## config.mk

```make
export PLATFORM = ihp-sg13g2
export DESIGN_NAME = axis_packet_arbiter
export DESIGN_NICKNAME = d
export VERILOG_FILES = /design/src/rtl/axis_packet_arbiter.sv
export SDC_FILE = /design/constraint.sdc
export NUM_CORES = 1
export LEC_CHECK = 0
export ABC_AREA = 1
export ABC_CLOCK_PERIOD_IN_PS = 2100
export BUFFER_PORTS_ARGS = -buffer_cell sg13g2_buf_4
export CAP_MARGIN = 20
export CORE_MARGIN = 24
export CORE_UTILIZATION = 35
export DETAILED_ROUTE_END_ITERATION = 12
export HOLD_SLACK_MARGIN = 0.12
export PLACE_DENSITY_LB_ADDON = 0.3
export SLEW_MARGIN = 20
export SYNTH_ARGS = -nofsm -noshare
export SYNTH_HDL_FRONTEND = slang
export SYNTH_SLANG_ARGS = --single-unit
```

## constraint.sdc

```tcl
create_clock -name clk -period 2.1 [get_ports clk]
set_clock_uncertainty 0.1 [all_clocks]
set_input_delay 0.21 -clock clk [delete_from_list [all_inputs] [get_ports clk]]
set_output_delay 0.21 -clock clk [all_outputs]
set_load 0.1 [all_outputs]
```

## src/rtl/axis_packet_arbiter.sv

```systemverilog
// Two-port AXI-Stream arbiter: packet-granular round-robin with a one-cycle
// IDLE bubble between packets. The datapath is a combinational mux from the granted port.
module axis_packet_arbiter #(
    parameter int DATA_WIDTH      = 32,
    parameter int DATA_BYTE_WIDTH = DATA_WIDTH / 8
) (
    input  logic                       clk,
    input  logic                       rst,

    input  logic                       valid_in_0,
    input  logic [DATA_WIDTH-1:0]      data_in_0,
    input  logic [DATA_BYTE_WIDTH-1:0] keep_in_0,
    input  logic                       last_in_0,
    output logic                       ready_out_0,

    input  logic                       valid_in_1,
    input  logic [DATA_WIDTH-1:0]      data_in_1,
    input  logic [DATA_BYTE_WIDTH-1:0] keep_in_1,
    input  logic                       last_in_1,
    output logic                       ready_out_1,

    output logic                       valid_out,
    output logic [DATA_WIDTH-1:0]      data_out,
    output logic [DATA_BYTE_WIDTH-1:0] keep_out,
    output logic                       last_out,
    input  logic                       ready_in,

    output logic                       grant_id_out,
    output logic                       busy_out
);

    // state | meaning
    // IDLE  | no grant held; arbitrate among valid ports, no beat transfers
    // BUSY  | port g owns the channel until its last beat transfers
    typedef enum logic {
        IDLE = 1'b0,
        BUSY = 1'b1
    } state_t;

    state_t state;
    logic   g;
    logic   rr_ptr;

    logic [1:0]                 valid_vec;
    logic                       sel_valid;
    logic [DATA_WIDTH-1:0]      sel_data;
    logic [DATA_BYTE_WIDTH-1:0] sel_keep;
    logic                       sel_last;
    logic                       in_busy;
    logic                       end_pkt;

    assign valid_vec = {valid_in_1, valid_in_0};
    assign in_busy   = (state == BUSY);

    always_comb begin
        sel_valid = valid_in_0;
        sel_data  = data_in_0;
        sel_keep  = keep_in_0;
        sel_last  = last_in_0;
        if (g) begin
            sel_valid = valid_in_1;
            sel_data  = data_in_1;
            sel_keep  = keep_in_1;
            sel_last  = last_in_1;
        end
    end

    // Outputs are forced to zero while IDLE so no stale beat leaks downstream.
    assign valid_out   = in_busy & sel_valid;
    assign data_out    = in_busy ? sel_data : '0;
    assign keep_out    = in_busy ? sel_keep : '0;
    assign last_out    = in_busy & sel_last;
    assign ready_out_0 = in_busy & ~g & ready_in;
    assign ready_out_1 = in_busy &  g & ready_in;

    assign end_pkt = valid_out & ready_in & last_out;

    always_ff @(posedge clk) begin
        if (rst) begin
            state        <= IDLE;
            g            <= 1'b0;
            rr_ptr       <= 1'b0;
            busy_out     <= 1'b0;
            grant_id_out <= 1'b0;
        end else begin
            case (state)
                IDLE: begin
                    if (valid_vec[rr_ptr]) begin
                        state        <= BUSY;
                        g            <= rr_ptr;
                        busy_out     <= 1'b1;
                        grant_id_out <= rr_ptr;
                    end else if (valid_vec[~rr_ptr]) begin
                        state        <= BUSY;
                        g            <= ~rr_ptr;
                        busy_out     <= 1'b1;
                        grant_id_out <= ~rr_ptr;
                    end
                end
                BUSY: begin
                    if (end_pkt) begin
                        state        <= IDLE;
                        rr_ptr       <= ~g;
                        busy_out     <= 1'b0;
                        grant_id_out <= 1'b0;
                    end
                end
                default: begin
                    state <= IDLE;
                end
            endcase
        end
    end

endmodule

```

==> flow_summary.yaml <==
run:
  cap_violations: 0
sta:
  fmax_ghz: 0.633
  timing.final.crit_share: 0.752
  min_period_ns: 1.58
  drv_slew: 0
  setup_tns_ns: 0
  setup_viol: 0
  worst_pin_slew_ns: 0.199
  drv_fanout: 0
  slew_headroom: 0.921
  rsz0062_at_grt: "no"
  hold_viol: 0
die:
  dieWidth_um: 111
  coreArea_um2: 3800
  ioPinCount: 121
  taps: 0
  die_y_um: 111
  rows: 16
  die_area_um2: 12400
  initial_core_util: 0.367
cts:
  clkSlewWorstSetupHoldPaths_ns: 0.04
  clk_latency_ns: 0.15
  cts_tree: "done"
  cts_buffer_depth: 2
  cts_buffers: 3
  ctsRootBufferMaster: "buf_2"
  cts.sinks: 5
  h-tree-depth: 1
logic_synthesis:
  synth_most_common_cell: "nand2_1"
  synth_cells: 157
  ys_ff_latch: 5
  yosysTopAreaCell: "o21ai_1"
  synth.yosys.warnings: 1
  ys_seq_area_frac: 0.175
  synth-main-ff-cell: "dfrbpq_1"
  synth.distinct_cells: 16
  synth_top_area_frac: 0.253
  synthTopCellsByCount: "nand2_1 (45), inv_1 (40), o21ai_1 (39), buf_1 (7)"
  avgSynthCellArea_um2: 8.90
  syn_area_um2: 1400
  ys_top_cells_by_area: "o21ai_1 (25%), nand2_1 (23%), dfrbpq_1 (18%)"
setup_path:
  path_common_cell: "buf_1"
  regToRegStartpoint: "in_busy$_SDFF_PP0_"
  critical_path.slowest_cell: "dfrbpq_1"
  cp.buffers_inverters: 4
  reg2reg_slack_ns: 1.00
  critical_path_class: "register to output port"
  max_stage_delay_ns: 0.26
  cp-end-kind: "output port"
  cp_max_fo: 8
  path_delay_family: "buffers and inverters"
  ff2ff_path_depth: 8
  cp-start-kind: "register"
  reg2reg_to: "grant_id_out$_SDFFE_PP0P_"
  arrival_ns: 1.27
  required_ns: 1.79
  path_cells: "inv_4 > nor2_2 > buf_1 > buf_1 > nand2_1 > o21ai_1 > buf_4"
worst_hold_path:
  hold_start: "valid_in_1"
  hp-class: "input pin to register"
  hold_end: "in_busy$_SDFF_PP0_"
  hold_depth: 3
layout:
  synthToLayoutAreaGrowth_pct: 130
  instances_no_fill: 288
  fillerInstances: 192
  layout-drive-gt1-share: 0.441
  antenna_cells: 0
  nets: 368
  final-seq-area_um2: 245
  multi_input_area_um2: 842
drt:
  metal2_length_um: 4020
  wl_per_cell_um: 26.0
  num_vias: 1301
  metal3_length_um: 3400
  vias_per_cell: 4.52
  drt_wl_total_um: 7480
  remaining_drc_errors: 0
  drt_iter0_markers: 86
  first_pass_iters: 4
  ant_nets: 0
  dr_wl_metal4_um: 53
power_and_ir_drop:
  ir_drop_uv: 3380
  cellLeakagePower_uw: 0.0700
  power.density_nw_per_um2: 209
grt:
  grt_max_degree: 9
  grt_pass1_wl_um: 10500
  grt_pass1_vias: 1287
  grt_util_all_layers: 0.0822
  grt_antenna_before_repair: 0
  grt_overflow_total: 0
place:
  portBuffers: 120
  dp.cells: 283
  routabilityCongestion: 0.649
  dpl.hpwl_um: 7020
status:
  status: "finished, final reports clean"
per-stage QoR:
step | util | worst slack (ns) | power (µW) | cell area (µm²) | hold slack (ns)
after floorplan | - | 0.426 | 437 | 1430 | 0.163
after global placement | 0.833 | 0.711 | 613 | 3170 | 0.202
after detailed placement | 0.833 | 0.702 | 617 | 3170 | 0.208
after CTS | 0.845 | 0.526 | 675 | 3220 | 0.200
after global routing | 0.845 | 0.392 | 703 | 3220 | 0.215
final | 0.845 | 0.521 | 673 | 3220 | 0.202
routing by layer:
metal	GRT usage	up-vias	part of all wire
Metal1	-	731	-
Metal2	0.211	560	0.54
Metal3	0.128	10	0.45
Metal4	0	0	0.0071
Metal5	0	-	0
state kept, by name, indices dropped and copies added, names as in the netlist:
register / cells
busy_out: 1
g: 1
grant_id_out: 1
in_busy: 1
rr_ptr: 1
cell usage in the layout (no fill, tap or decap):
cell / n
nand2_2: 2
nand2_1: 45
dlygate4sd3_1: 1
inv_4: 1
buf_2: 3
dfrbpq_1: 5
tiehi: 5
buf_1: 10
nor2_2: 1
nor2_1: 4
nand3_1: 5
buf_4: 120
nor2b_1: 1
o21ai_1: 39
inv_1: 41
a21oi_1: 2
nor3_1: 2
nand2b_1: 1
layout make-up:
| cell class | instances | area share |
|---|---|---|
| repair buffers | 131 | 0.569 |
| tie cells | 5 | 0.0113 |
| clock inverters | 1 | 0.00169 |
| inverters | 41 | 0.0711 |
| flip-flops and latches | 5 | 0.0762 |
| multi-input cells | 102 | 0.262 |
| clock buffers | 3 | 0.00847 |
how the worst max path moves through the flow:
stage | cells past startpoint | startpoint | endpoint | slack [ns]
3_3_place_gp | 5 | in_busy$_SDFF_PP0_ | data_out[5] | 0.71
6_report | 7 | in_busy$_SDFF_PP0_ | data_out[23] | 0.52
3_5_place_dp | 7 | in_busy$_SDFF_PP0_ | data_out[23] | 0.70
5_1_grt | 7 | in_busy$_SDFF_PP0_ | data_out[16] | 0.39
4_1_cts | 7 | in_busy$_SDFF_PP0_ | data_out[23] | 0.53
2_1_floorplan | 4 | in_busy$_SDFF_PP0_ | data_out[10] | 0.43
worst reg2reg max path, delay by kind of cell (launching register included):
family / cells / stage delay [ns]
flops: 1 / 0.26
simple gates: 7 / 0.58
buf+inv: 1 / 0.05
power breakdown:
part	switching, µW	total (µW)	internal (µW)
combinational	319	477	158
sequential	4.31	140	136
clock	26.5	56.0	29.5
total	349	673	324
cell families (layout without fill, tap and decap cells):
group / after synthesis / count (layout) / synth area share
other: 1 / 5 / 0.00519
buffers and inverters: 49 / 176 / 0.217
and+or+nand+nor: 61 / 61 / 0.336
AOI/OAI and AO/OA: 41 / 41 / 0.266
DFF: 5 / 5 / 0.175
what timing repair did:
action | 4_1_cts | 5_1_grt
setup buffers | 0 | 0
hold buffers | 1 | 0
endpoints found under the setup margin | 0 | 0
hold endpoints to repair | 1 | 0
gates resized for setup | 0 | 0
No activity file was read; power rests on OpenSTA's default activity.
